File: config.mk
export PLATFORM = asap7
export DESIGN_NAME = mes_amp_period_n
export DESIGN_NICKNAME = d
export VERILOG_FILES = /design/src/rtl/mes_amp_period_n_pkg.sv /design/src/rtl/mes_amp_period_n_hyst_cmp.sv /design/src/rtl/mes_amp_period_n.sv
export SDC_FILE = /design/constraint.sdc
export NUM_CORES = 1
export LEC_CHECK = 0
export BUFFER_PORTS_ARGS = -buffer_cell BUFx2_ASAP7_75t_R
export CORE_MARGIN = 1
export CORE_UTILIZATION = 60
export CORNER = BC
export DETAILED_ROUTE_END_ITERATION = 8
export PLACE_DENSITY = 0.9
export RECOVER_POWER = 50
export SYNTH_ARGS = -nofsm -noshare
export SYNTH_HDL_FRONTEND = slang
export SYNTH_SLANG_ARGS = --single-unit
File: constraint.sdc
# times in ps, capacitances in fF
create_clock -name clk -period 590 [get_ports clk]
set_input_delay 59 -clock clk [delete_from_list [all_inputs] [get_ports clk]]
set_output_delay 59 -clock clk [all_outputs]
set_load 1 [all_outputs]
File: src/rtl/mes_amp_period_n_pkg.sv
// Shared definitions for the period/amplitude measurement block:
// FSM state encoding, midpoint helper and saturating counter increment.
package mes_amp_period_n_pkg;

  typedef enum logic [1:0] {
    ST_SYNC = 2'd0,
    ST_HIGH = 2'd1,
    ST_LOW  = 2'd2
  } state_t;

  // Offset-binary midpoint for a w-bit sample.
  function automatic int mid_of(input int w);
    return 32'sd1 << (w - 32'sd1);
  endfunction

  // Increment that sticks at lim instead of wrapping.
  function automatic logic [31:0] sat_inc(input logic [31:0] v, input logic [31:0] lim);
    logic [31:0] r;
    if (v >= lim) r = lim;
    else          r = v + 32'd1;
    return r;
  endfunction

endpackage

File: src/rtl/mes_amp_period_n_hyst_cmp.sv
// Hysteresis zero-crossing comparator around the offset-binary midpoint.
// o_rise/o_fall are single-cycle pulses valid in the strobed cycle that
// flips the comparator; the comparator state itself is registered.
module mes_amp_period_n_hyst_cmp
  import mes_amp_period_n_pkg::*;
#(
  parameter int W    = 12,
  parameter int HYST = 16
) (
  input  logic         clk,
  input  logic         i_nrst,
  input  logic         i_ce,
  input  logic [W-1:0] i_x,
  output logic         o_zx,
  output logic         o_rise,
  output logic         o_fall
);

  localparam logic [W-1:0] TH_HI = W'(mid_of(W) + HYST);
  localparam logic [W-1:0] TH_LO = W'(mid_of(W) - HYST);

  logic r_zx;
  logic w_set;
  logic w_clr;

  assign w_set  = (i_x >= TH_HI);
  assign w_clr  = (i_x <= TH_LO);
  assign o_rise = i_ce & ~r_zx & w_set;
  assign o_fall = i_ce &  r_zx & w_clr;
  assign o_zx   = r_zx;

  // Comparator state: flips only on a strobed sample outside the band, holds inside it
  always_ff @(posedge clk or negedge i_nrst) begin
    if (!i_nrst)     r_zx <= 1'b0;
    else if (o_rise) r_zx <= 1'b1;
    else if (o_fall) r_zx <= 1'b0;
    else             r_zx <= r_zx;
  end

endmodule

File: src/rtl/mes_amp_period_n.sv
// Period / positive half-period / peak / trough / amplitude measurement of an
// offset-binary sample stream, averaged over 2^AVG periods. Results and both
// strobes register one clk after the ce that completes a period.
module mes_amp_period_n
  import mes_amp_period_n_pkg::*;
#(
  parameter int W    = 12,
  parameter int CW   = 12,
  parameter int HYST = 16,
  parameter int AVG  = 0
) (
  input  logic          clk,
  input  logic          NRST,
  input  logic          ce,
  input  logic          ext_res,
  input  logic [W-1:0]  X,
  output logic [CW-1:0] NTfr,
  output logic [CW-1:0] NTsp,
  output logic [W-1:0]  PIC,
  output logic [W-1:0]  VAL,
  output logic [W-1:0]  AMP,
  output logic          zX,
  output logic          end_Tfr,
  output logic          end_Tsp,
  output logic          ovf
);

  localparam int AFW = CW + AVG;
  localparam int AXW = W + AVG;
  localparam int PW  = (AVG > 0) ? AVG : 1;
  localparam logic [PW-1:0] P_LAST  = PW'((32'd1 << AVG) - 32'd1);
  localparam logic [CW-1:0] CNT_MAX = {CW{1'b1}};
  localparam logic [31:0]   CNT_LIM = 32'(CNT_MAX);

  state_t          r_state;
  logic [CW-1:0]   r_cnt_fr, r_cnt_sp, r_tsp;
  logic [W-1:0]    r_max, r_min;
  logic [AFW-1:0]  r_acc_fr, r_acc_sp;
  logic [AXW-1:0]  r_acc_max, r_acc_min;
  logic [PW-1:0]   r_p;
  logic [CW-1:0]   r_ntfr, r_ntsp;
  logic [W-1:0]    r_pic, r_val, r_amp;
  logic            r_end, r_ovf;

  logic            w_ce_eff, w_zx, w_rise, w_fall;
  logic [CW-1:0]   w_fr_inc, w_sp_inc;
  logic            w_fr_full, w_complete, w_timeout, w_wrap, w_publish;
  logic [AFW-1:0]  w_sum_fr, w_sum_sp;
  logic [AXW-1:0]  w_sum_max, w_sum_min;
  logic [CW-1:0]   w_pub_fr, w_pub_sp;
  logic [W-1:0]    w_pub_pic, w_pub_val, w_pub_amp;

  // A sample strobed together with a restart is discarded, also by the comparator.
  assign w_ce_eff = ce & ~ext_res;

  mes_amp_period_n_hyst_cmp #(
    .W    (W),
    .HYST (HYST)
  ) u_hyst_cmp (
    .clk    (clk),
    .i_nrst (NRST),
    .i_ce   (w_ce_eff),
    .i_x    (X),
    .o_zx   (w_zx),
    .o_rise (w_rise),
    .o_fall (w_fall)
  );

  assign w_fr_inc   = CW'(sat_inc(32'(r_cnt_fr), CNT_LIM));
  assign w_sp_inc   = CW'(sat_inc(32'(r_cnt_sp), CNT_LIM));
  // cnt_sp never exceeds cnt_fr, so a saturated frame counter covers both.
  assign w_fr_full  = (w_fr_inc == CNT_MAX);
  assign w_complete = w_rise & (r_state == ST_LOW);
  assign w_timeout  = w_ce_eff & w_fr_full & ~w_rise;
  assign w_wrap     = (r_p == P_LAST) | w_fr_full;
  assign w_publish  = w_timeout | (w_complete & w_wrap);

  // Candidate published values: averaged result, or all-ones plus last extremes on saturation
  always_comb begin
    w_sum_fr  = r_acc_fr  + AFW'(w_fr_inc);
    w_sum_sp  = r_acc_sp  + AFW'(r_tsp);
    w_sum_max = r_acc_max + AXW'(r_max);
    w_sum_min = r_acc_min + AXW'(r_min);
    if (w_fr_full) begin
      w_pub_fr  = CNT_MAX;
      w_pub_sp  = CNT_MAX;
      w_pub_pic = r_max;
      w_pub_val = r_min;
    end else begin
      w_pub_fr  = CW'(w_sum_fr  >> AVG);
      w_pub_sp  = CW'(w_sum_sp  >> AVG);
      w_pub_pic = W'(w_sum_max >> AVG);
      w_pub_val = W'(w_sum_min >> AVG);
    end
    w_pub_amp = (w_pub_pic - w_pub_val) >> 1'b1;
  end

  // Measurement FSM with per-period counters, averaging accumulators and registered results
  always_ff @(posedge clk or negedge NRST) begin
    if (!NRST) begin
      r_state   <= ST_SYNC;
      r_cnt_fr  <= {CW{1'b0}};
      r_cnt_sp  <= {CW{1'b0}};
      r_tsp     <= {CW{1'b0}};
      r_max     <= {W{1'b0}};
      r_min     <= {W{1'b0}};
      r_acc_fr  <= {AFW{1'b0}};
      r_acc_sp  <= {AFW{1'b0}};
      r_acc_max <= {AXW{1'b0}};
      r_acc_min <= {AXW{1'b0}};
      r_p       <= {PW{1'b0}};
      r_ntfr    <= {CW{1'b0}};
      r_ntsp    <= {CW{1'b0}};
      r_pic     <= {W{1'b0}};
      r_val     <= {W{1'b0}};
      r_amp     <= {W{1'b0}};
      r_end     <= 1'b0;
      r_ovf     <= 1'b0;
    end else if (ext_res) begin
      // Restart measurement but keep the last published results visible.
      r_state   <= ST_SYNC;
      r_cnt_fr  <= {CW{1'b0}};
      r_cnt_sp  <= {CW{1'b0}};
      r_tsp     <= {CW{1'b0}};
      r_acc_fr  <= {AFW{1'b0}};
      r_acc_sp  <= {AFW{1'b0}};
      r_acc_max <= {AXW{1'b0}};
      r_acc_min <= {AXW{1'b0}};
      r_p       <= {PW{1'b0}};
      r_end     <= 1'b0;
      r_ovf     <= 1'b0;
    end else begin
      r_end <= w_publish;
      if (w_publish) begin
        r_ntfr    <= w_pub_fr;
        r_ntsp    <= w_pub_sp;
        r_pic     <= w_pub_pic;
        r_val     <= w_pub_val;
        r_amp     <= w_pub_amp;
        r_ovf     <= w_fr_full;
        r_acc_fr  <= {AFW{1'b0}};
        r_acc_sp  <= {AFW{1'b0}};
        r_acc_max <= {AXW{1'b0}};
        r_acc_min <= {AXW{1'b0}};
        r_p       <= {PW{1'b0}};
      end else if (w_complete) begin
        r_acc_fr  <= w_sum_fr;
        r_acc_sp  <= w_sum_sp;
        r_acc_max <= w_sum_max;
        r_acc_min <= w_sum_min;
        r_p       <= r_p + PW'(1'b1);
      end
      if (ce) begin
        case (r_state)
          ST_SYNC: begin
            // The frame counter doubles as the no-crossing timeout while syncing.
            if (w_rise) begin
              r_cnt_fr <= {CW{1'b0}};
              r_cnt_sp <= {CW{1'b0}};
              r_max    <= X;
              r_min    <= X;
              r_state  <= ST_HIGH;
            end else if (w_timeout) begin
              r_cnt_fr <= {CW{1'b0}};
            end else begin
              r_cnt_fr <= w_fr_inc;
            end
          end
          ST_HIGH: begin
            if (w_timeout) begin
              r_cnt_fr <= {CW{1'b0}};
              r_cnt_sp <= {CW{1'b0}};
              r_state  <= ST_SYNC;
            end else begin
              r_cnt_fr <= w_fr_inc;
              r_cnt_sp <= w_sp_inc;
              r_max    <= (X > r_max) ? X : r_max;
              r_min    <= (X < r_min) ? X : r_min;
              if (w_fall) begin
                r_tsp   <= w_sp_inc;
                r_state <= ST_LOW;
              end
            end
          end
          ST_LOW: begin
            if (w_complete) begin
              // The completing sample is tick 0 of the next period.
              r_cnt_fr <= {CW{1'b0}};
              r_cnt_sp <= {CW{1'b0}};
              r_max    <= X;
              r_min    <= X;
              r_state  <= ST_HIGH;
            end else if (w_timeout) begin
              r_cnt_fr <= {CW{1'b0}};
              r_cnt_sp <= {CW{1'b0}};
              r_state  <= ST_SYNC;
            end else begin
              r_cnt_fr <= w_fr_inc;
              r_max    <= (X > r_max) ? X : r_max;
              r_min    <= (X < r_min) ? X : r_min;
            end
          end
          default: begin
            r_state <= ST_SYNC;
          end
        endcase
      end
    end
  end

  assign NTfr    = r_ntfr;
  assign NTsp    = r_ntsp;
  assign PIC     = r_pic;
  assign VAL     = r_val;
  assign AMP     = r_amp;
  assign zX      = w_zx;
  assign end_Tfr = r_end;
  assign end_Tsp = r_end;
  assign ovf     = r_ovf;

endmodule
File: asap7_excerpts/config.mk
# Excerpt of asap7/config.mk
# A value set with ?= is a default, which the design's own settings replace.
export DONT_USE_CELLS          = *x1p*_ASAP7* *xp*_ASAP7*
export DONT_USE_CELLS          += SDF* ICG*
export MIN_ROUTING_LAYER       ?= M2
export MIN_CLK_ROUTING_LAYER   ?= M4
export MAX_ROUTING_LAYER       ?= M7
File: asap7_excerpts/tech.lef
# Excerpt of asap7/lef/asap7_tech_1x_201209.lef
LAYER M1
  TYPE ROUTING ;
  DIRECTION VERTICAL ;
  PITCH 0.036 ;
  WIDTH 0.018 ;
END M1
LAYER M2
  TYPE ROUTING ;
  DIRECTION HORIZONTAL ;
  WIDTH 0.018 ;
  PITCH 0.045 0.036 ;
END M2
LAYER M3
  TYPE ROUTING ;
  DIRECTION VERTICAL ;
  PITCH 0.036 ;
  WIDTH 0.018 ;
END M3
LAYER M4
  TYPE ROUTING ;
  DIRECTION HORIZONTAL ;
  PITCH 0.048 ;
  WIDTH 0.024 ;
END M4
LAYER M5
  TYPE ROUTING ;
  DIRECTION VERTICAL ;
  PITCH 0.048 ;
  WIDTH 0.024 ;
END M5
LAYER M6
  TYPE ROUTING ;
  DIRECTION HORIZONTAL ;
  PITCH 0.064 ;
  WIDTH 0.032 ;
END M6
LAYER M7
  TYPE ROUTING ;
  DIRECTION VERTICAL ;
  PITCH 0.064 ;
  WIDTH 0.032 ;
  TYPE ROUTING ;
  DIRECTION VERTICAL ;
END M7
# Excerpt of asap7/lef/asap7sc7p5t_28_R_1x_220121a.lef
SITE asap7sc7p5t
  CLASS CORE ;
  SIZE 0.054 BY 0.270 ;
END asap7sc7p5t
File: asap7_excerpts/setRC.tcl
# Excerpt of asap7/setRC.tcl
# kohm/um and fF/um, for estimates until the routed wires are extracted.
set_layer_rc -layer M2 -resistance 4.62311E-02 -capacitance 1.84542E-01
set_layer_rc -layer M3 -resistance 3.63251E-02 -capacitance 1.53955E-01
set_layer_rc -layer M4 -resistance 2.03083E-02 -capacitance 1.89434E-01
set_layer_rc -layer M5 -resistance 1.93005E-02 -capacitance 1.71593E-01
set_layer_rc -layer M6 -resistance 1.18619E-02 -capacitance 1.76146E-01
set_layer_rc -layer M7 -resistance 1.25311E-02 -capacitance 1.47030E-01
set_wire_rc -signal -resistance 3.23151E-02 -capacitance 1.73323E-01
set_wire_rc -clock -resistance 5.13971E-02 -capacitance 1.44549E-01
File: asap7_excerpts/cells.lib
/* Parts of the Liberty data used for synthesis and timing (excerpt, values as in the source).
   Cells: for some kinds of gate, the type with the most instances after synthesis (run 1). Some
   cells of the worst setup path after layout (run 1) are included. Some of that path's arcs have
   their delay table, with only the index points near the path's slews and loads. Of an arc's
   conditions, only those that set its delay on the path are kept. Further tables are examples, with
   their first few index points only. All files have the units and conditions of the first.
   Everything else is left out. */
/* asap7/lib/NLDM/asap7sc7p5t_AO_RVT_FF_nldm_211120.lib.gz */
library (asap7sc7p5t_AO_RVT_FF_nldm_211120) {
  delay_model : table_lookup;
  capacitive_load_unit (1,ff);
  leakage_power_unit : "1pW";
  time_unit : "1ps";
  voltage_unit : "1V";
  input_threshold_pct_fall : 50;
  input_threshold_pct_rise : 50;
  nom_temperature : 0;
  nom_voltage : 0.77;
  output_threshold_pct_fall : 50;
  output_threshold_pct_rise : 50;
  slew_lower_threshold_pct_fall : 10;
  slew_lower_threshold_pct_rise : 10;
  slew_upper_threshold_pct_fall : 90;
  slew_upper_threshold_pct_rise : 90;
  operating_conditions (PVT_0P77V_0C) {
    process : 1;
    temperature : 0;
    voltage : 0.77;
  }
  lu_table_template (delay_template_7x7_x1) {
    variable_1 : input_net_transition;
    variable_2 : total_output_net_capacitance;
  }
  cell (AO21x1_ASAP7_75t_R) {
    area : 0.08748;
    leakage_power () {
      value : 82.0151;
    }
    pin (Y) {
      direction : output;
      function : "(A1 * A2) + (B)";
    }
    pin (A1) {
      direction : input;
      capacitance : 0.620008;
      rise_capacitance : 0.620008;
      fall_capacitance : 0.611597;
    }
    pin (A2) {
      direction : input;
      capacitance : 0.634173;
      rise_capacitance : 0.634173;
      fall_capacitance : 0.634001;
    }
    pin (B) {
      direction : input;
      capacitance : 0.634463;
      rise_capacitance : 0.626818;
      fall_capacitance : 0.634463;
    }
  }
  cell (AO221x2_ASAP7_75t_R) {
    area : 0.16038;
    pin (Y) {
      direction : output;
      function : "(A1 * A2) + (B1 * B2) + (C)";
      timing () {
        related_pin : "B1";
        timing_sense : positive_unate;
        timing_type : combinational;
        when : "(A1 * !A2 * B2 * !C)";
        cell_fall (delay_template_7x7_x1) {
          index_1 ("20, 40, 80");
          index_2 ("2.88, 5.76");
          values ( \
            "30.498, 35.2207", \
            "35.9344, 40.6595", \
            "43.8562, 48.7044" \
          );
        }
      }
    }
    pin (A1) {
      direction : input;
      capacitance : 0.523944;
      rise_capacitance : 0.516695;
      fall_capacitance : 0.523944;
    }
    pin (A2) {
      direction : input;
      capacitance : 0.489429;
      rise_capacitance : 0.487333;
      fall_capacitance : 0.489429;
    }
    pin (B1) {
      direction : input;
      capacitance : 0.570629;
      rise_capacitance : 0.570541;
      fall_capacitance : 0.570629;
    }
    pin (B2) {
      direction : input;
      capacitance : 0.537131;
      rise_capacitance : 0.537131;
      fall_capacitance : 0.532441;
    }
    pin (C) {
      direction : input;
      capacitance : 0.533998;
      rise_capacitance : 0.526702;
      fall_capacitance : 0.533998;
    }
  }
}
/* asap7/lib/NLDM/asap7sc7p5t_INVBUF_RVT_FF_nldm_220122.lib.gz */
library (asap7sc7p5t_INVBUF_RVT_FF_nldm_211120) {
  lu_table_template (delay_template_7x7_x1) {
    variable_1 : input_net_transition;
    variable_2 : total_output_net_capacitance;
  }
  cell (BUFx2_ASAP7_75t_R) {
    area : 0.0729;
    leakage_power () {
      value : 86.9786;
    }
    pin (Y) {
      direction : output;
      function : "A";
    }
    pin (A) {
      direction : input;
      capacitance : 0.577042;
      rise_capacitance : 0.577042;
      fall_capacitance : 0.576706;
    }
  }
  cell (INVx1_ASAP7_75t_R) {
    area : 0.04374;
    leakage_power () {
      value : 32.6162;
    }
    pin (Y) {
      direction : output;
      function : "!A";
      timing () {
        related_pin : "A";
        timing_sense : negative_unate;
        timing_type : combinational;
        cell_rise (delay_template_7x7_x1) {
          index_1 ("40, 80, 160, 320");
          index_2 ("11.52, 23.04, 46.08");
          values ( \
            "45.8807, 76.0423, 136.01", \
            "59.6935, 89.9615, 149.886", \
            "80.5968, 117.616, 178.899", \
            "109.691, 159.007, 233.942" \
          );
        }
      }
    }
    pin (A) {
      direction : input;
      capacitance : 0.683716;
      rise_capacitance : 0.683678;
      fall_capacitance : 0.683716;
    }
  }
}
/* asap7/lib/NLDM/asap7sc7p5t_OA_RVT_FF_nldm_211120.lib.gz */
library (asap7sc7p5t_OA_RVT_FF_nldm_211120) {
  lu_table_template (delay_template_7x7_x1) {
    variable_1 : input_net_transition;
    variable_2 : total_output_net_capacitance;
  }
  cell (OA211x2_ASAP7_75t_R) {
    area : 0.11664;
    pin (Y) {
      direction : output;
      function : "(A1 * B * C) + (A2 * B * C)";
      timing () {
        related_pin : "B";
        timing_sense : positive_unate;
        timing_type : combinational;
        when : "(A1 * !A2 * C)";
        cell_rise (delay_template_7x7_x1) {
          index_1 ("160, 320");
          index_2 ("1.44, 2.88, 5.76");
          values ( \
            "36.3598, 39.571, 44.6272", \
            "40.5788, 44.1709, 49.7275" \
          );
        }
      }
    }
    pin (A1) {
      direction : input;
      capacitance : 0.541166;
      rise_capacitance : 0.536639;
      fall_capacitance : 0.541166;
    }
    pin (A2) {
      direction : input;
      capacitance : 0.570419;
      rise_capacitance : 0.570067;
      fall_capacitance : 0.570419;
    }
    pin (B) {
      direction : input;
      capacitance : 0.437017;
      rise_capacitance : 0.437017;
      fall_capacitance : 0.430291;
    }
    pin (C) {
      direction : input;
      capacitance : 0.447261;
      rise_capacitance : 0.447261;
      fall_capacitance : 0.439142;
    }
  }
}
/* asap7/lib/NLDM/asap7sc7p5t_SIMPLE_RVT_FF_nldm_211120.lib.gz */
library (asap7sc7p5t_SIMPLE_RVT_FF_nldm_250407) {
  lu_table_template (delay_template_7x7) {
    variable_1 : input_net_transition;
    variable_2 : total_output_net_capacitance;
  }
  cell (NAND2x1_ASAP7_75t_R) {
    area : 0.08748;
    pin (Y) {
      direction : output;
      function : "(!A) + (!B)";
      timing () {
        related_pin : "B";
        timing_sense : negative_unate;
        timing_type : combinational;
        cell_rise (delay_template_7x7) {
          index_1 ("40, 80");
          index_2 ("1.44, 2.88");
          values ( \
            "16.99, 22.7989", \
            "23.0692, 30.6842" \
          );
        }
      }
    }
    pin (A) {
      direction : input;
      capacitance : 1.07898;
      rise_capacitance : 1.07898;
      fall_capacitance : 1.04531;
    }
    pin (B) {
      direction : input;
      capacitance : 1.08055;
      rise_capacitance : 1.07894;
      fall_capacitance : 1.08055;
    }
  }
  cell (OR4x1_ASAP7_75t_R) {
    area : 0.10206;
    pin (Y) {
      direction : output;
      function : "(A) + (B) + (C) + (D)";
      timing () {
        related_pin : "D";
        timing_sense : positive_unate;
        timing_type : combinational;
        cell_fall (delay_template_7x7) {
          index_1 ("10, 20, 40");
          index_2 ("2.88, 5.76, 11.52, 23.04");
          values ( \
            "33.85, 41.7729, 55.8902, 82.8226", \
            "35.3639, 43.2724, 57.4055, 84.3501", \
            "37.8695, 45.8455, 59.9948, 86.9274" \
          );
        }
      }
    }
    pin (A) {
      direction : input;
      capacitance : 0.65693;
      rise_capacitance : 0.65693;
      fall_capacitance : 0.65538;
    }
    pin (B) {
      direction : input;
      capacitance : 0.613645;
      rise_capacitance : 0.602144;
      fall_capacitance : 0.613645;
    }
    pin (C) {
      direction : input;
      capacitance : 0.612334;
      rise_capacitance : 0.599666;
      fall_capacitance : 0.612334;
    }
    pin (D) {
      direction : input;
      capacitance : 0.630443;
      rise_capacitance : 0.61667;
      fall_capacitance : 0.630443;
    }
  }
}
/* asap7/lib/NLDM/asap7sc7p5t_SEQ_RVT_FF_nldm_220123.lib */
library (asap7sc7p5t_SEQ_RVT_FF_nldm_220123) {
  lu_table_template (delay_template_7x7) {
    variable_1 : input_net_transition;
    variable_2 : total_output_net_capacitance;
  }
  power_lut_template (passive_power_template_7x1) {
    variable_1 : input_transition_time;
  }
  cell (DFFASRHQNx1_ASAP7_75t_R) {
    area : 0.37908;
    leakage_power () {
      value : 190.671;
    }
    pin (QN) {
      direction : output;
      function : "IQN";
      timing () {
        related_pin : "CLK";
        timing_sense : non_unate;
        timing_type : rising_edge;
        cell_fall (delay_template_7x7) {
          index_1 ("5, 10, 20, 40");
          index_2 ("5.76, 11.52, 23.04");
          values ( \
            "56.3899, 71.9257, 99.6584", \
            "57.9249, 73.4601, 101.169", \
            "60.73, 76.2625, 103.966", \
            "64.8754, 80.4174, 108.155" \
          );
        }
      }
    }
    pin (CLK) {
      direction : input;
      capacitance : 0.503152;
      rise_capacitance : 0.503152;
      fall_capacitance : 0.502958;
      internal_power () {
        when : "(!D * !RESETN * !SETN * !QN)";
        rise_power (passive_power_template_7x1) {
          index_1 ("5, 10");
          values ( \
            "0.3345, 0.32966" \
          );
        }
      }
    }
    pin (D) {
      direction : input;
      capacitance : 0.623429;
      rise_capacitance : 0.623429;
      fall_capacitance : 0.620511;
    }
    pin (RESETN) {
      direction : input;
      capacitance : 0.802909;
      rise_capacitance : 0.802909;
      fall_capacitance : 0.800303;
    }
    pin (SETN) {
      direction : input;
      capacitance : 1.16446;
      rise_capacitance : 1.16211;
      fall_capacitance : 1.16446;
    }
    ff (IQN,IQNN) {
      clear : "!SETN";
      clocked_on : "CLK";
      next_state : "!D";
      preset : "!RESETN";
    }
  }
}
## Use of the excerpt's cells after synthesis (run 1)

Instances and area:

| library cell | count | area (µm²) |
|---|---|---|
| DFFASRHQNx1 | 173 | 65.581 |
| INVx1 | 145 | 6.342 |
| AO21x1 | 105 | 9.185 |
| BUFx2 | 80 | 5.832 |
| NAND2x1 | 52 | 4.549 |
| OA211x2 | 29 | 3.383 |
| OR4x1 | 15 | 1.531 |
| AO221x2 | 1 | 0.160 |
| types not in the excerpt (44) | 703 | 86.926 |
| all cells | 1303 | 183.489 |

## Slew, load and delay along the final worst setup path (run 1)

Loads are pin plus wire capacitance. Wire resistance can move a delay away from a plain table lookup.

| launch | value |
|---|---|
| path kind | register to register |
| launch clock arrival | 64.5 ps |

Arcs:

| library cell | arc | edges | input wire delay (ps) | input slew (ps) | fanout | load (fF) | arc delay (ps) |
|---|---|---|---|---|---|---|---|
| DFFASRHQNx1 | CLK -> QN | rise -> fall | 0.0 | 14.3 | 8 | 8.31 | 65.6 |
| OR4x1 | A -> Y | fall -> fall | 0.6 | 55.1 | 9 | 8.81 | 55.5 |
| OR3x1 | B -> Y | fall -> fall | 0.5 | 53.1 | 11 | 10.21 | 52.3 |
| AO221x2 | B1 -> Y | fall -> fall | 0.4 | 58.2 | 8 | 5.65 | 43.7 |
| OR4x1 | D -> Y | fall -> fall | 0.5 | 22.5 | 11 | 10.20 | 53.9 |
| NAND2x1 | B -> Y | fall -> rise | 0.5 | 59.5 | 2 | 1.46 | 20.0 |
| AND2x2 | B -> Y | rise -> rise | 0.0 | 22.6 | 3 | 4.00 | 23.1 |
| NOR2x2 | B -> Y | rise -> fall | 0.5 | 17.0 | 29 | 23.80 | 28.8 |
| INVx1 | A -> Y | fall -> rise | 11.4 | 80.5 | 34 | 25.28 | 94.6 |
| OA211x2 | B -> Y | rise -> rise | 2.8 | 163.7 | 1 | 0.95 | 35.3 |
| AO21x1 | B -> Y | rise -> rise | 0.1 | 12.0 | 1 | 0.69 | 12.1 |

| end of the path | value |
|---|---|
| arrival time | 567.1 ps |
| data required time | 639.3 ps |
| path slack | 72.2 ps |

==> reports/results.txt, run 1 <==
Hold-fix buffers, CTS: 0
CP Max Fanout: 34
DRC marker count from the first detailed-route iteration: 435
IO buf count: 78
Wire length per cell: 2.19 µm
Initial Utilization: 60.9%
First-pass GRT wire length: 5710 µm
Power per standard cell area: 9840 nW/µm²
Diodes inserted: 0
Post-synthesis sequential area ratio: 35.7%
Failing checks: capacitance limit, slew limit
CP Launch Type: register
Cell area after synthesis: 183 µm²
Post-route setup slack: 72.2 ps
Worst EP arrival: 567 ps
CTS tree: built
Register bit total from synthesis: 173
Peak supply drop: 3920 µV
Post-CTS Repair Setup Buffers: 0
TritonCTS buffer count: 17
Worst slack, placed: 86.6 ps
Post-cts gate resize count: 0
Leakage dissipation: 110 nW
Vias in the first global route: 11.6k
Pre-antenna DRT Iters: 4
Vias post-DR: 13.0k
Power Total: 0.00195 W
Die Ht: 19.5 µm
Vias/cell: 8.02
Io pins: 80
Synth-to-layout area growth: 7.97%
Total global routing overflow: 0
Ys flop type: DFFASRHQNx1
RSZ-0062 raised after global routing: false
Fraction of layout cells with a size suffix above 1: 33.6%
Outcome: finished, violations left
Synth warn: 1
Final setup viols: 0
Final wirelength: 3550 µm
Slew margin rel.: -29.0%
RePlAce Congestion: 0.590
Final ANT Viol Nets: 0
Post-Synthesis Cells: 1303
Area post-placement: 193 µm²
# nets final: 1508
Max-slew violation count: 104
Critical path data required time: 639 ps
CTS Buffer Depth: 2
Kind of critical path: register to register
CP endpoint kind: register
Num Clock Sinks: 173
Residual DRC: 0
Rows: 64
Number of max-cap violations: 1
Clk pin slew, worst setup/hold paths: 14 ps
CTS root buf: BUFx4
Fin area: 198 µm²
Largest net degree at the start of global routing: 104
H-tree lvl count: 4
Worst-Skew Late Latency: 65 ps
Hpwl dp: 2590 µm
Post-layout min period: 518 ps
Die area: 380 µm²
Endpoints failing hold: 0
CORE AREA: 301 µm²
Library cells used by synthesis: 52
Tightest Hold Check Type: input port to register
Final period utilization: 87.8%
Chip width: 19.5 µm
Worst-margin pin slew: 413 ps
Most frequent cells in the layout: DFFASRHQNx1, TIEHIx1, INVx1, AO21x1, BUFx2
Fmax: 1.93 GHz
Total negative slack: 0 ps
Clock Skew: 5.03 ps
Async set or reset register ratio after synthesis: 100%
Tot GR Track Use: 11.3%
Syn Area/Cell: 0.141 µm²
Fill cells: 1432
==> kinds of logic (layout without fill, tap and decap cells) <==
kind of cell / Yosys count / in the layout / synth area share (%)
other: 2 / 174 / 0.0477
and+or+nand+nor: 334 / 334 / 17.0
buffers and inverters: 244 / 262 / 8.00
DFF: 173 / 173 / 35.7
adders and majority gates: 50 / 50 / 4.05
AOI/OAI and AO/OA: 401 / 401 / 26.5
xor gates and xnor gates: 99 / 99 / 8.66
==> power breakdown <==
group	internal (W)	switching (W)	total, W
sequential	0.000448	0.000152	0.000600
clock	0.000201	0.000179	0.000380
combinational	0.000541	0.000429	0.000970
==> cell usage after synthesis, drive strengths merged (2+ instances only) <==
library cell | number | share of area, %
OA21 | 72 | 4.0
NOR3 | 11 | 0.96
OAI21 | 40 | 2.5
NOR2 | 50 | 2.4
AOI211 | 6 | 0.57
AOI221 | 2 | 0.22
MAJ | 38 | 2.7
OA33 | 2 | 0.16
OR2 | 34 | 1.6
OA22 | 14 | 1.1
AO32 | 2 | 0.13
XNOR2 | 73 | 6.4
OR5 | 14 | 0.89
OA222 | 2 | 0.19
AO21 | 106 | 5.1
OR4 | 17 | 0.96
AOI22 | 24 | 1.9
AO211 | 3 | 0.38
AND2 | 66 | 3.1
AND4 | 3 | 0.17
AND5 | 8 | 0.51
XOR2 | 26 | 2.3
OR3 | 44 | 2.1
AOI21 | 10 | 0.64
FA | 12 | 1.3
DFFASRHQN | 173 | 36
OA211 | 29 | 1.8
AO22 | 14 | 1.0
INV | 145 | 3.5
OA221 | 4 | 0.51
AO221 | 13 | 1.0
OAI22 | 44 | 3.5
NAND2 | 52 | 2.5
AND3 | 34 | 1.6
BUF | 99 | 4.5
OA31 | 13 | 1.5
==> layout make-up <==
type	count	area (µm²)	area share, %
multi-input combinational	884	103	52.1
sequential	173	65.6	33.1
tie	174	7.61	3.84
timing repair buffer	85	6.52	3.29
inverter	145	6.34	3.20
clock buffer	22	4.05	2.05
tap	128	3.73	1.88
clock inverter	10	1.14	0.574
==> per-layer routing <==
layer	wire, µm	share of wire [%]	global-route usage, %	vias up
M1	-	-	-	4665
M2	1220	34	27.1	7194
M3	1810	51	23.0	1054
M4	443	12	2.76	78
M5	67	1.9	2.19	2
M6	4	0.11	0	0
M7	0	0	0	-
==> metrics by stage <==
step | util (%) | hold WS (ps) | std cells
6_report | 65.7 | 15.2 | 1621
3_5_place_dp | 64.0 | 38.6 | 1589
5_1_grt | 65.7 | 11.9 | 1621
4_1_cts | 65.8 | 12.3 | 1621
3_3_place_gp | 64.0 | 38.3 | 1588
2_1_floorplan | - | 37.2 | 1475
==> worst paths after layout <==
kind / start / cells past startpoint / slack (ps) / to
min in group asynchronous: NRST / 1 / 23 / PIC[10]$_DFFE_PN0P_
max in group asynchronous: NRST / 2 / 279 / r_acc_sp[10]$_DFFE_PN0P_
setup / recovery: r_cnt_fr[4]$_DFFE_PN0P_ / 10 / 72 / PIC[5]$_DFFE_PN0P_
setup reg to reg: r_cnt_fr[4]$_DFFE_PN0P_ / 10 / 72 / PIC[5]$_DFFE_PN0P_
hold / removal: X[0] / 2 / 15 / r_max[0]$_DFFE_PN0P_
hold reg to reg: NTfr[9]$_DFFE_PN0P_ / 1 / 39 / NTfr[9]$_DFFE_PN0P_
==> worst max-delay path: stages, from the launching register on <==
cell and delay [ps]:
DFFASRHQNx1 66, OR4x1 55, OR3x1 52, AO221x2 44
OR4x1 54, NAND2x1 20, AND2x2 23, NOR2x2 29
INVx1 95, OA211x2 35, AO21x1 12
Power figures use the tool's default switching activity.
==> run 2, diff against run 1 <==
- CAP_MARGIN: default -> 20
- RECOVER_POWER: 50 -> 100
==> reports/results.txt, run 2 (same netlist as run 1, synthesis figures left out) <==
Failing checks: capacitance limit, slew limit
Final setup viols: 0
Most frequent cells in the layout: DFFASRHQNx1, TIEHIx1, INVx1, AO21x1, BUFx2
Critical path cell sequence: OR4x1, OR3x1, AOI221x1, AND4x1, AND3x1, NOR2x2, INVx1, OA211x2, AO21x1
Number of max-cap violations: 1
H-tree lvl count: 4
Worst-margin pin slew: 418 ps
Total negative slack: 0 ps
Die Ht: 19.5 µm
Tot GR Track Use: 11.3%
Area of the multi-input gates: 103 µm²
Num Clock Sinks: 173
TritonCTS buffer count: 17
Fraction of layout cells with a size suffix above 1: 33.4%
Reg area: 65.6 µm²
Die area: 380 µm²
Total global routing overflow: 0
CTS Buffer Depth: 2
Worst path bufs/invs: 1
Worst-Skew Late Latency: 66 ps
Outcome: finished, violations left
RSZ-0062 raised after global routing: false
Worst EP arrival: 589 ps
Slowest stage delay, CP: 94 ps
Vias post-DR: 13.0k
Critical path data required time: 640 ps
Fin area: 198 µm²
Clk pin slew, worst setup/hold paths: 15 ps
Slew margin rel.: -30.6%
Peak supply drop: 3920 µV
Kind of critical path: register to register
# nets final: 1510
Final ANT Viol Nets: 0
Power per standard cell area: 9850 nW/µm²
Largest net degree at the start of global routing: 104
Fmax: 1.86 GHz
Final core occ: 65.6%
DRC marker count from the first detailed-route iteration: 449
Final wirelength: 3560 µm
CP Max Fanout: 34
Vias in the first global route: 11.6k
Diodes inserted: 0
Synth-to-layout area growth: 7.82%
Initial Utilization: 60.9%
Pre-antenna DRT Iters: 4
Post-layout min period: 539 ps
Endpoints failing hold: 0
CP delay by family, top: simple AND/OR/NAND/NOR gates
Leakage dissipation: 110 nW
CTS tree: built
Final period utilization: 91.4%
CP max stage cell: INVx1
CTS root buf: BUFx4
RePlAce Congestion: 0.590
IO buf count: 78
Tightest Hold Check Type: input port to asynchronous set/reset pin
Vias/cell: 8.03
CP endpoint kind: register
Residual DRC: 0
Clock Skew: 5.37 ps
Io pins: 80
Max-slew violation count: 104
Hpwl dp: 2590 µm
Post-cts gate resize count: 0
Fill cells: 1440
Rows: 64
CORE AREA: 301 µm²
Wire length per cell: 2.19 µm
Hold WS: 9.59 ps
Chip width: 19.5 µm
Area post-placement: 193 µm²
First-pass GRT wire length: 5710 µm
CP Launch Type: register
==> run 2: worst paths after layout <==
path                                               from              endpoint  slack [ps]  depth (start not counted)
worst min register to register      NTfr[9]$_DFFE_PN0P_   NTfr[9]$_DFFE_PN0P_          39                          1
min in group clk                                   X[0]  r_max[0]$_DFFE_PN0P_          15                          2
max in group asynchronous                          NRST   NTsp[7]$_DFFE_PN0P_         255                          4
worst max register to register  r_cnt_fr[2]$_DFFE_PN0P_    PIC[5]$_DFFE_PN0P_          51                          9
worst max-delay path            r_cnt_fr[2]$_DFFE_PN0P_    PIC[5]$_DFFE_PN0P_          51                          9
worst min-delay path                               NRST   PIC[10]$_DFFE_PN0P_          10                          2
==> run 2: stage by stage <==
step	cells	total power, W	setup slack (ps)
2_1_floorplan	1475	0.00143	124
3_3_place_gp	1588	0.00155	97.8
3_5_place_dp	1589	0.00157	86.6
4_1_cts	1621	0.00194	80.4
5_1_grt	1623	0.00201	36.6
6_report	1623	0.00195	50.9
==> run 2: where the power goes <==
| group | switching (W) | total [W] | internal [W] |
|---|---|---|---|
| clock network | 0.000180 | 0.000381 | 0.000201 |
| logic | 0.000429 | 0.000969 | 0.000540 |
| registers | 0.000152 | 0.000600 | 0.000448 |
| total | 0.000761 | 0.00195 | 0.00119 |
==> run 2: repair_timing <==
item	4_1_cts	5_1_grt
hold endpoints to repair	0	17
setup buffers	0	0
setup endpoints to repair	0	0
hold buffers	0	1
==> run 2: layout make-up <==
class | instances | share of cell area, %
multi-input combinational | 884 | 52.1
clock inverter | 10 | 0.575
sequential | 173 | 33.1
tie | 174 | 3.85
clock buffer | 22 | 2.05
tap | 128 | 1.89
timing repair buffer | 87 | 3.21
inverter | 145 | 3.21
==> run 2: layer usage <==
metal / wire, µm / share of wire (%) / GRT usage, % / vias to the layer above
M5: 68 / 1.9 / 2.19 / 0
M3: 1820 / 51 / 23.0 / 1047
M2: 1210 / 34 / 27.1 / 7233
M1: - / - / - / 4669
M7: 0 / 0 / 0 / -
M4: 457 / 13 / 2.76 / 87
M6: 0 / 0 / 0 / 0
==> run 3, diff against run 2 <==
- ABC_AREA: default -> 1
- clock period: 590 -> 570 ps (I/O delays scaled with it)
==> reports/results.txt, run 3 <==
Cell area after synthesis: 176 µm²
Final setup viols: 0
Post-synthesis sequential area ratio: 37.4%
Critical path data required time: 617 ps
Most frequent cells in the layout: INVx1, DFFASRHQNx1, TIEHIx1, NAND2x1, AO21x1
RSZ-0062 raised after global routing: false
Cell with the most instances after synthesis: INVx1
CP Max Fanout: 30
CORE AREA: 290 µm²
Vias/cell: 7.30
Largest net degree at the start of global routing: 83
Post-layout min period: 531 ps
Clk pin slew, worst setup/hold paths: 14 ps
Die Ht: 19.1 µm
Total negative slack: 0 ps
Hpwl dp: 2620 µm
Chip width: 19.1 µm
CTS Buffer Depth: 2
Clock Skew: 5.29 ps
Register bit total from synthesis: 173
Final period utilization: 93.2%
Routed length on M4: 454 µm
Fmax: 1.88 GHz
Top cell type's share of synthesized area: 37.4%
Kind of critical path: register to register
CP max stage cell: DFFASRHQNx1
Wire length per cell: 2.06 µm
Fill cells: 1333
Synth area leader: DFFASRHQNx1
Async set or reset register ratio after synthesis: 100%
Leakage dissipation: 102 nW
DRC marker count from the first detailed-route iteration: 333
CP endpoint kind: register
Tightest Hold Check Type: input port to register
Residual DRC: 0
Rows: 63
Final ANT Viol Nets: 0
RePlAce Congestion: 0.596
Tot GR Track Use: 11.7%
Ys flop type: DFFASRHQNx1
Fraction of layout cells with a size suffix above 1: 22.3%
Worst-Skew Late Latency: 66 ps
First-pass GRT wire length: 5600 µm
CTS tree: built
CP most frequent cell: NAND2x2
Slew margin rel.: 6.99%
Wl on M2: 1130 µm
Vias post-DR: 12.3k
Endpoints failing hold: 0
Io pins: 80
CTS root buf: BUFx4
Synth warn: 1
Total global routing overflow: 0
H-tree lvl count: 4
Post-CTS Repair Setup Buffers: 0
Diodes inserted: 0
Final wirelength: 3480 µm
TritonCTS buffer count: 17
Library cells used by synthesis: 42
Top post-synthesis cells by count: INVx1, DFFASRHQNx1, NAND2x1, AO21x1, NOR2x1
Initial Utilization: 60.5%
Synth top area cells: DFFASRHQNx1, NAND2x1, XOR2x2
Power per standard cell area: 16800 nW/µm²
Slowest stage delay, CP: 57 ps
IO buf count: 78
Die area: 365 µm²
Vias in the first global route: 11.3k
Worst EP arrival: 578 ps
# nets final: 1574
Critical path cell sequence: NOR2x1, NAND2x2, NOR2x2, NAND2x2, OAI21x1, NAND2x2, NOR2x2, NAND2x2, OR4x1, AND2x2, AND3x2, INVx2, OAI22x1
Synth-to-layout area growth: 10.6%
Fin area: 194 µm²
Num Clock Sinks: 173
Syn Area/Cell: 0.132 µm²
Area of the multi-input gates: 94.0 µm²
Leading cell type in the layout, fill and taps excluded: INVx1
CP Launch Type: register
Worst-margin pin slew: 298 ps
Max-slew violation count: 0
Number of max-cap violations: 0
Reg area: 65.6 µm²
Pre-antenna DRT Iters: 4
WL M3: 1800 µm
Area post-placement: 189 µm²
Outcome: finished clean
Peak supply drop: 10000 µV
Post-Synthesis Cells: 1325
==> run 3: cell count changes after synthesis, moves of 31 or more <==
cell,previous run,this run
BUFx2,80,49
MAJx2,38,6
NOR2x1,48,98
XNOR2x2,72,23
OR3x1,43,0
OA21x2,72,33
XOR2x2,26,68
NAND2x1,52,131
INVx1,145,241
AND2x2,66,35
==> run 3: worst paths after layout <==
path / start / to / slack [ps] / depth (start not counted)
worst min register to register: AMP[6]$_DFFE_PN0P_ / AMP[6]$_DFFE_PN0P_ / 39 / 1
worst max register to register: r_cnt_fr[0]$_DFFE_PN0P_ / r_acc_max[8]$_DFFE_PN0P_ / 39 / 13
min in group asynchronous: NRST / AMP[4]$_DFFE_PN0P_ / 23 / 2
worst min-delay path: X[9] / r_max[9]$_DFFE_PN0P_ / 11 / 2
max in group asynchronous: NRST / r_tsp[6]$_DFFE_PN0P_ / 359 / 3
worst max-delay path: r_cnt_fr[0]$_DFFE_PN0P_ / r_acc_max[8]$_DFFE_PN0P_ / 39 / 13
==> run 3: cell type report <==
class	instances	area share (%)
Multi-Input combinational cell	844	48.4
Sequential cell	173	33.8
Inverter	246	5.56
Tie cell	174	3.92
Timing Repair Buffer	90	3.41
Clock buffer	24	2.52
Tap cell	126	1.89
Clock inverter	8	0.511
==> run 3: report_power, final <==
part | switching [W] | internal [W]
clock | 0.000188 | 0.000250
combinational | 0.00123 | 0.00101
sequential | 0.000121 | 0.000467
==> run 3: critical path, delay by kind of cell (launching register included) <==
kind / cells / cell delay, ps
buf+inv: 1 / 54
simple gates: 10 / 333
compound gates: 2 / 46
flops: 1 / 57
==> run 3: timing repair <==
item	CTS	global route
gates resized for setup	0	0
hold buffers	0	1
hold endpoints to repair	0	1
==> run 3: cell families (layout without fill, tap and decap cells) <==
group	Yosys count	count (layout)	synth area share (%)
flip-flops	173	173	37.4
buffers and inverters	306	368	8.97
XOR/XNOR	95	95	8.71
AO/OA/AOI/OAI	363	363	23.3
other	2	174	0.0498
AND/OR/NAND/NOR	368	368	19.8
adder cells (fa/ha/maj)	18	18	1.84
==> run 3: stage by stage <==
stage	util [%]	hold slack [ps]	cells	worst slack, ps	power (W)
detailed placement	65.0	38.9	1652	61.5	0.00282
global route	66.9	7.75	1685	24.3	0.00337
global placement	64.9	37.5	1651	67.2	0.00280
floorplan	-	36.2	1497	146	0.00261
finish	66.9	11.3	1685	38.9	0.00327
CTS	67.0	0.0571	1684	57.7	0.00327
==> run 3: metal layers <==
metal | GRT usage, % | up-vias | share of wire [%]
M5 | 2.74 | 0 | 2.5
M6 | 0 | 0 | 0
M3 | 24.5 | 922 | 52
M7 | 0 | - | 0
M4 | 2.49 | 99 | 13
M1 | - | 4516 | -
M2 | 27.7 | 6767 | 32
